## src/rtl/fetch_unit.sv

```systemverilog
// Instruction-fetch stage: PC register, imem request, one-entry stall hold buffer,
// redirect and HALT handling. Optional perf counters under `FETCH_PERF_EN`.
module fetch_unit #(
  parameter logic [31:0] PC_INIT = 32'h0000_0000,
  parameter logic [5:0]  HALT_OP = 6'b111111
) (
  input  logic        CLK,
  input  logic        RST,
  input  logic        ihit,
  input  logic [31:0] imemload,
  input  logic        stall,
  input  logic        redirect_en,
  input  logic [31:0] redirect_pc,
  output logic        imemREN,
  output logic [31:0] imemaddr,
  output logic        fetch_valid,
  output logic [31:0] fetch_npc,
  output logic [31:0] fetch_imemload,
`ifdef FETCH_PERF_EN
  output logic [31:0] fetch_count,
  output logic [31:0] stall_count,
`endif
  output logic        halted
);

  typedef enum logic [1:0] {RUN, HOLD, HALTED} state_t;

  state_t      state, state_n;
  logic [31:0] pc, pc_n;
  logic [31:0] hold_instr, hold_instr_n;
  logic [31:0] hold_npc, hold_npc_n;
  logic [31:0] pc_plus4;

  assign pc_plus4 = pc + 32'd4;
  assign imemaddr = pc;
  assign imemREN  = (state == RUN);
  assign halted   = (state == HALTED);

  always_ff @(posedge CLK) begin
    if (RST) begin
      state      <= RUN;
      pc         <= PC_INIT;
      hold_instr <= '0;
      hold_npc   <= '0;
    end else begin
      state      <= state_n;
      pc         <= pc_n;
      hold_instr <= hold_instr_n;
      hold_npc   <= hold_npc_n;
    end
  end

  always_comb begin
    state_n        = state;
    pc_n           = pc;
    hold_instr_n   = hold_instr;
    hold_npc_n     = hold_npc;
    fetch_valid    = 1'b0;
    fetch_npc      = '0;
    fetch_imemload = '0;

    if (redirect_en) begin
      state_n      = RUN;
      pc_n         = {redirect_pc[31:2], 2'b00};
      hold_instr_n = '0;
      hold_npc_n   = '0;
    end else begin
      unique case (state)
        RUN: begin
          if (ihit) begin
            // A HALT word never advances pc, whether delivered now or captured
            if (!stall) begin
              fetch_valid    = 1'b1;
              fetch_npc      = pc_plus4;
              fetch_imemload = imemload;
              if (imemload[31:26] == HALT_OP) state_n = HALTED;
              else                            pc_n    = pc_plus4;
            end else begin
              hold_instr_n = imemload;
              hold_npc_n   = pc_plus4;
              state_n      = HOLD;
              if (imemload[31:26] != HALT_OP) pc_n = pc_plus4;
            end
          end
        end
        HOLD: begin
          if (!stall) begin
            fetch_valid    = 1'b1;
            fetch_npc      = hold_npc;
            fetch_imemload = hold_instr;
            state_n        = (hold_instr[31:26] == HALT_OP) ? HALTED : RUN;
          end
        end
        HALTED: ;
        default: state_n = RUN;
      endcase
    end
  end

`ifdef FETCH_PERF_EN
  always_ff @(posedge CLK) begin
    if (RST) begin
      fetch_count <= '0;
      stall_count <= '0;
    end else begin
      if (fetch_valid)             fetch_count <= fetch_count + 32'd1;
      if (state == HOLD && stall)  stall_count <= stall_count + 32'd1;
    end
  end
`endif

endmodule

```

## config.mk

```make
export PLATFORM = ihp-sg13g2
export DESIGN_NAME = fetch_unit
export DESIGN_NICKNAME = d
export VERILOG_FILES = /design/src/rtl/fetch_unit.sv
export SDC_FILE = /design/constraint.sdc
export NUM_CORES = 1
export LEC_CHECK = 0
export BUFFER_PORTS_ARGS = -buffer_cell sg13g2_buf_2
export CORE_MARGIN = 30
export CORE_UTILIZATION = 50
export CTS_CLUSTER_DIAMETER = 200
export CTS_CLUSTER_SIZE = 4
export DETAILED_ROUTE_END_ITERATION = 6
export HOLD_SLACK_MARGIN = 0.03
export PLACE_DENSITY_LB_ADDON = 0.05
export SLEW_MARGIN = 20
export SYNTH_ARGS = -nofsm -noshare
export SYNTH_HDL_FRONTEND = slang
export SYNTH_SLANG_ARGS = --single-unit
```

## constraint.sdc

```tcl
create_clock -name CLK -period 2.95 [get_ports CLK]
set_clock_uncertainty 0.05 [all_clocks]
set_input_delay 0.1475 -clock CLK [delete_from_list [all_inputs] [get_ports CLK]]
set_output_delay 0.1475 -clock CLK [all_outputs]
set_load 0.01 [all_outputs]
```

; ---- After elaboration in Yosys (flattened, before gate mapping)
; Cells that the tools add are included.
[totals]
ff_bits = 98
latch_bits = 0
ramBits = 0
mem_bits_ro = 0
inputBits = 69
output_inout_bits = 99
wordCells = 53
n_memories = 0
[classes]
n_addsub = 1
mul = 0
div_mod_pow = 0
n_lt_le_gt_ge = 0
eq_ne = 12
n_shift = 0
n_mux = 26
bitwise_logic = 1
n_reduce_logical = 8
[ops]
columns = operator, count
row1 = two-way mux 32 bit, 14
row2 = one-hot mux 32 bit (2 select lines), 2
row3 = "adder 32 x 3 -> 32 bit, second input constant", 1
row4 = "equality test 6 bit, second input constant", 2
row5 = AND reduction 4 bit, 3
row6 = two-way mux 2 bit, 5
row7 = "inequality test 2 bit, second input constant", 3
row8 = "inequality test 6 bit, second input constant", 1
row9 = one-hot mux 2 bit (3 select lines), 1
row10 = nonzero test 2 bit, 2
row11 = two-way mux 1 bit, 3
row12 = "inequality test 3 x 1 -> 1 bit, second input constant", 1
row13 = "inequality test 3 x 2 -> 1 bit, second input constant", 1
row14 = "inequality test 3 bit, second input constant", 1
row15 = AND reduction 3 bit, 1
row16 = "equality test 2 x 1 -> 1 bit, second input constant", 1
row17 = "equality test 2 bit, second input constant", 1
row18 = logical NOT 2 bit, 1
row19 = "inequality test 2 x 1 -> 1 bit, second input constant", 1
row20 = one-hot mux 1 bit (2 select lines), 1
row21 = OR reduction 2 bit, 1
row22 = inverter 1 bit, 1

; ---- Depth between registers and ports, before layout
; Gate-level depths: netlist of the first run.
[logic_depth]
word_depth = 6
depth_mapped = 9
ltp_nobuf = 5

; ---- Least setup slack after synthesis of the first run
; OpenSTA, ideal clock, no wires.
[synth_path]
path_kind = reg2out
from = reg pc[9], in the netlist imemaddr[9]
to = out fetch_npc[24]
t_arrival_ns = 1.234
required_time_ns = 2.753
setup_slack_ns = 1.518
path_stages_with_launch = 7
n_path_buf = 1
cell_sequence = dfrbpq_1 > buf_8 > nand4_1 > nor4_2 > nand4_1 > xor2_1 > o21ai_1
[synth_between]
elab_chain_cells = 5
[synth_rtl]
columns = element, line_no
row1 = from (decl), 29  ; logic [31:0] pc, pc_n;
row2 = from (signal assigned), 47  ; pc <= pc_n;
row3 = adder 32 x 3 -> 32 bit, 34  ; assign pc_plus4 = pc + 32'd4;
row4 = two-way mux 32 bit, 72  ; if (!stall) begin
row5 = two-way mux 32 bit, 70  ; if (ihit) begin
row6 = one-hot mux 32 bit (2 select lines), 68  ; unique case (state)
row7 = two-way mux 32 bit, 62  ; if (redirect_en) begin
row8 = to (decl), 17  ; output logic [31:0] fetch_npc,
; Every way passes these cells.

; ---- Final worst setup path of the first run
[layout_path]
from = in ihit
to = out fetch_imemload[14]
[layout_between]
elab_chain_cells = 3
[layout_rtl]
columns = element, line_no
row1 = from (decl), 9  ; input logic ihit,
row2 = two-way mux 32 bit, 70
row3 = one-hot mux 32 bit (2 select lines), 68
row4 = two-way mux 32 bit, 62
row5 = to (decl), 18  ; output logic [31:0] fetch_imemload,
; Every way passes these cells.

==> results of run 1 <==
==> repair_timing <==
action                                  in CTS  in global routing
endpoints found under the setup margin       0                  0
hold buffers                                69                  0
hold endpoints to repair                    64                  0
==> registers in the layout, summed over array words and instances (netlist names) <==
signal,cells
state,2
imemaddr,30
hold_npc,30
hold_instr,32
==> cells by family after synthesis <==
family,share of synthesized area
xor gates and xnor gates,0.0621
other,0.00138
buffers and inverters,0.0822
and+or+nand+nor,0.243
AOI/OAI and AO/OA,0.172
muxes,0.00172
DFF,0.438
==> layout make-up <==
type | instances | area, um2
Timing Repair Buffer | 300 | 3100
Tie cell | 98 | 711
Clock buffer | 17 | 749
Clock inverter | 2 | 10.9
Inverter | 45 | 245
Multi-Input combinational cell | 520 | 5040
Sequential cell | 94 | 4600
Fill cell | 1003 | 6300
==> power by group <==
part           switching, mW  internal, mW  total, mW
clock network          0.388         0.813       1.20
registers             0.0383          1.78       1.82
logic                  0.175         0.155      0.330
==> per-layer routing <==
metal,share of wire,track usage
Metal5,0.00035,0
Metal4,0.036,0.000837
Metal3,0.44,0.138
Metal2,0.53,0.226
==> metrics by stage <==
stage / cell area (um2) / std cells / worst slack [ns]
detailed placement: 12600 / 988 / 1.08
floorplan: 11200 / 834 / 1.52
global placement: 12600 / 988 / 1.14
CTS: 14500 / 1076 / 0.829
global route: 14500 / 1076 / 0.689
finish: 14500 / 1076 / 0.856
==> critical path: stages <==
cell           delay [ns]
dlygate4sd3_1        0.36
buf_2                0.10
nor2b_1              0.21
and2_1               0.25
buf_1                0.21
buf_1                0.17
buf_1                0.20
a22oi_1              0.11
inv_1                0.05
buf_2                0.09
==> how the worst max path moves through the flow <==
stage / end / cells after the start / start / slack, ns
after floorplan: fetch_npc[24] / 6 / imemaddr[9] / 1.52
after global placement: hold_npc[10] / 8 / state[0] / 1.14
after detailed placement: hold_npc[15] / 8 / state[0] / 1.08
after CTS: fetch_npc[31] / 6 / imemaddr[9] / 0.83
after global routing: fetch_imemload[11] / 10 / stall / 0.69
final: fetch_imemload[14] / 10 / ihit / 0.86
==> cell usage after synthesis (5+ instances only) <==
master,number
a21o_1,5
a21oi_1,81
a22oi_1,32
and2_1,11
and3_1,12
and4_1,11
buf_1,57
buf_2,17
dfrbpq_1,94
inv_1,45
nand2_1,115
nand3_1,18
nand4_1,19
nor2_1,35
nor2b_1,5
nor3_1,27
nor4_1,14
nor4_2,6
o21ai_1,68
or2_1,6
xnor2_1,26
xor2_1,19
==> metrics.md, run 1 <==
| Metric | Value |
|---|---|
| RR Endpoint | `imemaddr[26]` |
| Most frequent cells in the layout | `buf_2, nand2_1, dfrbpq_1, tiehi, a21oi_1` |
| Flop-to-flop setup slack | `0.88 ns` |
| Core footprint | `20800 um2` |
| Fin. Hold Viols | `0` |
| Post-synth top area share | `0.438` |
| # IOs | `168` |
| Clk slew on worst S/H paths | `0.03 ns` |
| Buffers added on ports | `161` |
| FF-to-FF path depth | `6` |
| Hold Path Depth | `4` |
| WL Metal2 | `14900 um` |
| Final core utilization | `0.697` |
| Req. time, crit path | `2.75 ns` |
| Fmax | `478 MHz` |
| Clk sinks | `94` |
| Final ANT Viol Nets | `0` |
| Crit end category | `output port` |
| Number of distinct library cells after synthesis | `31` |
| Pwr Total | `3.35 mW` |
| Setup Viol. Count Final | `0` |
| Metal3 wire len | `12400 um` |
| First-pass GRT wire length | `43000 um` |
| Worst R2R Start | `imemaddr[3]` |
| Die W | `205 um` |
| Hold_sp | `RST` |
| Synth Register Bits | `94` |
| Tightest Pin Transition | `0.356 ns` |
| CTS tree | `done` |
| Routed length per instance | `26.3 um` |
| Sequential area share after synthesis | `0.438` |
| Area growth syn-to-layout | `37.4%` |
| Max-fanout violation count | `1` |
| Yosys warns | `1` |
| Synth top area cells | `dfrbpq_1, nand2_1, a21oi_1` |
| Clock root cell | `buf_8` |
| Initial antenna violation count | `0` |
| Hold EP | `imemaddr[28]` |
| Cts repair resizes | `0` |
| PwrDens | `232 nW/um2` |
| Final-stage net count | `1145` |
| Minimum hold slack | `0.131 ns` |
| Worst min-delay path class | `in2reg` |
| Post-DP HPWL | `22200 um` |
| Relative slew slack | `0.858` |
| Via density | `5.73` |
| Slew Viols, Final | `0` |
| DR WL Metal4 | `1030 um` |
| Max Buffers Root-to-Sink | `2` |
| Number of global-route vias before repair | `6294` |
| Total CTS buffers | `17` |
| Ys flop type | `dfrbpq_1` |
| Most common cell after layout, fill and taps aside | `buf_2` |
| Max IR drop VDD | `4.12 mV` |
| Ant diodes | `0` |
| Critical-path maximum fanout | `8` |
| Vias | `6166` |
| Violated checks | `fanout limit` |
| Setup TNS | `0 ns` |
| Mapped Cells | `738` |
| Tapcell Cnt | `0` |
| Synth area leader | `dfrbpq_1` |
| Iter 0 DRT Violations | `407` |
| Post-route clock period utilization | `0.710` |
| Avg Synthesized Cell Area | `14.3 um2` |
| Tmin final | `2.09 ns` |
| Worst skew pair latency | `0.29 ns` |
| Starting Density | `0.507` |
| All-Layer GR Usage | `0.0887` |
| Startpoint Class | `input port` |
| Final Wtd Congestion | `0.564` |
| Critical path type | `in2out` |
| DRC viols | `0` |
| FP Rows | `38` |
| GRT overflow | `0` |
| Detailed Route WL | `28300 um` |
| Initial DRT Pass Iterations | `5` |
| Leakage | `490 nW` |
| Max cap viols | `0` |
| Arr. time, crit path | `1.90 ns` |
| Synth Cell Area | `10500 um2` |
| DIE HEIGHT | `205 um` |
| CTS H-tree lvls | `4` |
| Pin count of the biggest net entering global routing | `17` |
| RSZ-0062 raised after global routing | `false` |
| Share of cells above drive strength 1 | `0.173` |
| Status | `complete, but fails checks` |
| Die Area | `42100 um2` |
| Post CTS Setup Buffer Count | `0` |
(Power assumes the default switching activity.)
==> inputs of run 2 (changes only) <==
Settings changed: CORE_UTILIZATION 50 to 49.
Clock period 2.95 ns to 1.8 ns, I/O delays scaled along.
==> run 2 against run 1 <==
The flow still finishes with violations (fanout limit); clock power rose by 65%; sequential power up 64%; critical path depth fell by 2; wire length rose by 4.3%; clock-buffer cell count stayed put; cell area rose by 3.8%; power increased by 65%; largest power group unchanged; via count up 4.6%; setup slack got worse by 0.81 ns.
==> metrics.md, run 2 (same netlist as run 1, synthesis figures left out) <==
| Metric | Value |
|---|---|
| Flop-to-flop setup slack | `0.21 ns` |
| PwrDens | `369 nW/um2` |
| Final ANT Viol Nets | `0` |
| Total CTS buffers | `17` |
| Slowest cell on the critical path | `nor4_2` |
| Detailed Route WL | `29500 um` |
| Switch share | `0.182` |
| Share of cells above drive strength 1 | `0.197` |
| Logic pwr share | `0.103` |
| Initial DRT Pass Iterations | `5` |
| RSZ-0062 raised after global routing | `true` |
| Hold Path Depth | `4` |
| Die Area | `42700 um2` |
| Critical-path maximum fanout | `6` |
| Setup TNS | `0 ns` |
| Pwr Total | `5.53 mW` |
| Most common cell after layout, fill and taps aside | `buf_2` |
| Die W | `207 um` |
| First-pass GRT wire length | `44100 um` |
| Number of global-route vias before repair | `6363` |
| Arr. time, crit path | `1.62 ns` |
| Internal power | `4.52 mW` |
| Top reg by flops | `hold_instr` |
| Sequential power share | `0.539` |
| Clk sinks | `94` |
| DIE HEIGHT | `207 um` |
| P_sw | `1.01 mW` |
| GRT overflow | `0` |
| Final-stage net count | `1201` |
| Tmin final | `1.76 ns` |
| Buffers added on ports | `161` |
| Most frequent CP cell | `buf_2` |
| Max reg flops | `32` |
| Clock network fraction of design power | `0.358` |
| Vias | `6452` |
| # IOs | `168` |
| Tightest Pin Transition | `0.409 ns` |
| Iter 0 DRT Violations | `399` |
| Max IR drop VDD | `20.7 mV` |
| Max cap viols | `0` |
| Max-fanout violation count | `1` |
| Leakage | `474 nW` |
| Area growth syn-to-layout | `42.6%` |
| Placed cell area | `12700 um2` |
| Clk slew on worst S/H paths | `0.03 ns` |
| Routed length per instance | `26.1 um` |
| Via density | `5.70` |
| Post-route clock period utilization | `0.975` |
| CTS H-tree lvls | `4` |
| Setup Viol. Count Final | `0` |
| Crit path cell chain | `nand4_1 > buf_2 > nor4_2 > buf_1 > nand2_1 > xnor2_1 > o21ai_1 > buf_2` |
| Final core utilization | `0.716` |
| Final Cell Area | `15000 um2` |
| Initial antenna violation count | `0` |
| Slew Viols, Final | `0` |
| Fin. Hold Viols | `0` |
| Ant diodes | `0` |
| FP Rows | `38` |
| Starting Density | `0.502` |
| Most frequent cells in the layout | `buf_2, nand2_1, buf_1` |
| Critical path type | `reg2out` |
| FF-to-FF path depth | `6` |
| CTS tree | `done` |
| Core footprint | `21000 um2` |
| Final Wtd Congestion | `0.567` |
| Startpoint Class | `register` |
| Clock root cell | `buf_8` |
| Max Buffers Root-to-Sink | `2` |
| Slowest cell delay on critical path | `0.23 ns` |
| Post-DP HPWL | `22800 um` |
| Fmax | `570 MHz` |
| Tapcell Cnt | `0` |
| Relative slew slack | `0.837` |
| Req. time, crit path | `1.66 ns` |
| Violated checks | `fanout limit` |
| All-Layer GR Usage | `0.0907` |
| Worst min-delay path class | `in2reg` |
| Crit end category | `output port` |
| Pin count of the biggest net entering global routing | `17` |
| Status | `complete, but fails checks` |
| Worst skew pair latency | `0.30 ns` |
| DRC viols | `0` |
## run 2: cell types whose count changed in the layout (fill, tap and decap cells not counted), sizes merged
cell	change
buf	+56
## run 2: layer usage
metal   track usage  wire, um  part of all wire
Metal3        0.141     12800              0.43
Metal5            0         0                 0
Metal4      0.00145      1220             0.041
Metal2        0.230     15500              0.53
## run 2: worst paths after layout
path                   from             end
max            imemaddr[13]   fetch_npc[21]
min             redirect_en    imemaddr[26]
max reg2reg        state[0]    imemaddr[12]
min reg2reg  hold_instr[16]  hold_instr[16]
## run 2: timing repair
action,CTS,global route
endpoints found under the setup margin,13,29
endpoints found under the hold margin,64,0
gates resized for setup,8,13
pin swaps,8,18
setup buffers,12,26
hold buffers,69,0
## run 2: critical path, delay by kind of cell (launching register included)
kind	cells	cell delay (ns)
DFF	1	0.21
xor gates and xnor gates	1	0.13
buffers and inverters	3	0.40
and+or+nand+nor	3	0.42
AOI/OAI and AO/OA	1	0.16
## run 2: cell type report
cell class	count	area, um2
fill	1000	5950
multi-input combinational	520	5090
sequential	94	4620
timing repair buffer	356	3590
clock buffer	17	749
tie	98	711
inverter	45	245
clock inverter	2	10.9
## run 2: through the flow
step                      hold slack [ns]  setup WS [ns]  cells
after floorplan                     0.127          0.410    834
after global placement              0.219          0.255   1006
after detailed placement            0.223          0.216   1006
after CTS                          0.0781        0.00939   1106
after global routing                0.114         -0.109   1132
final                               0.108         0.0446   1132
## run 2: power groups by stage
stage	clock network, mW	registers, mW	logic, mW
global placement	0	3.00	0.450
global route	2.08	2.99	0.628
finish	1.98	2.98	0.569
detailed placement	0	3.00	0.460
floorplan	0	2.99	0.263
CTS	2.00	2.98	0.554
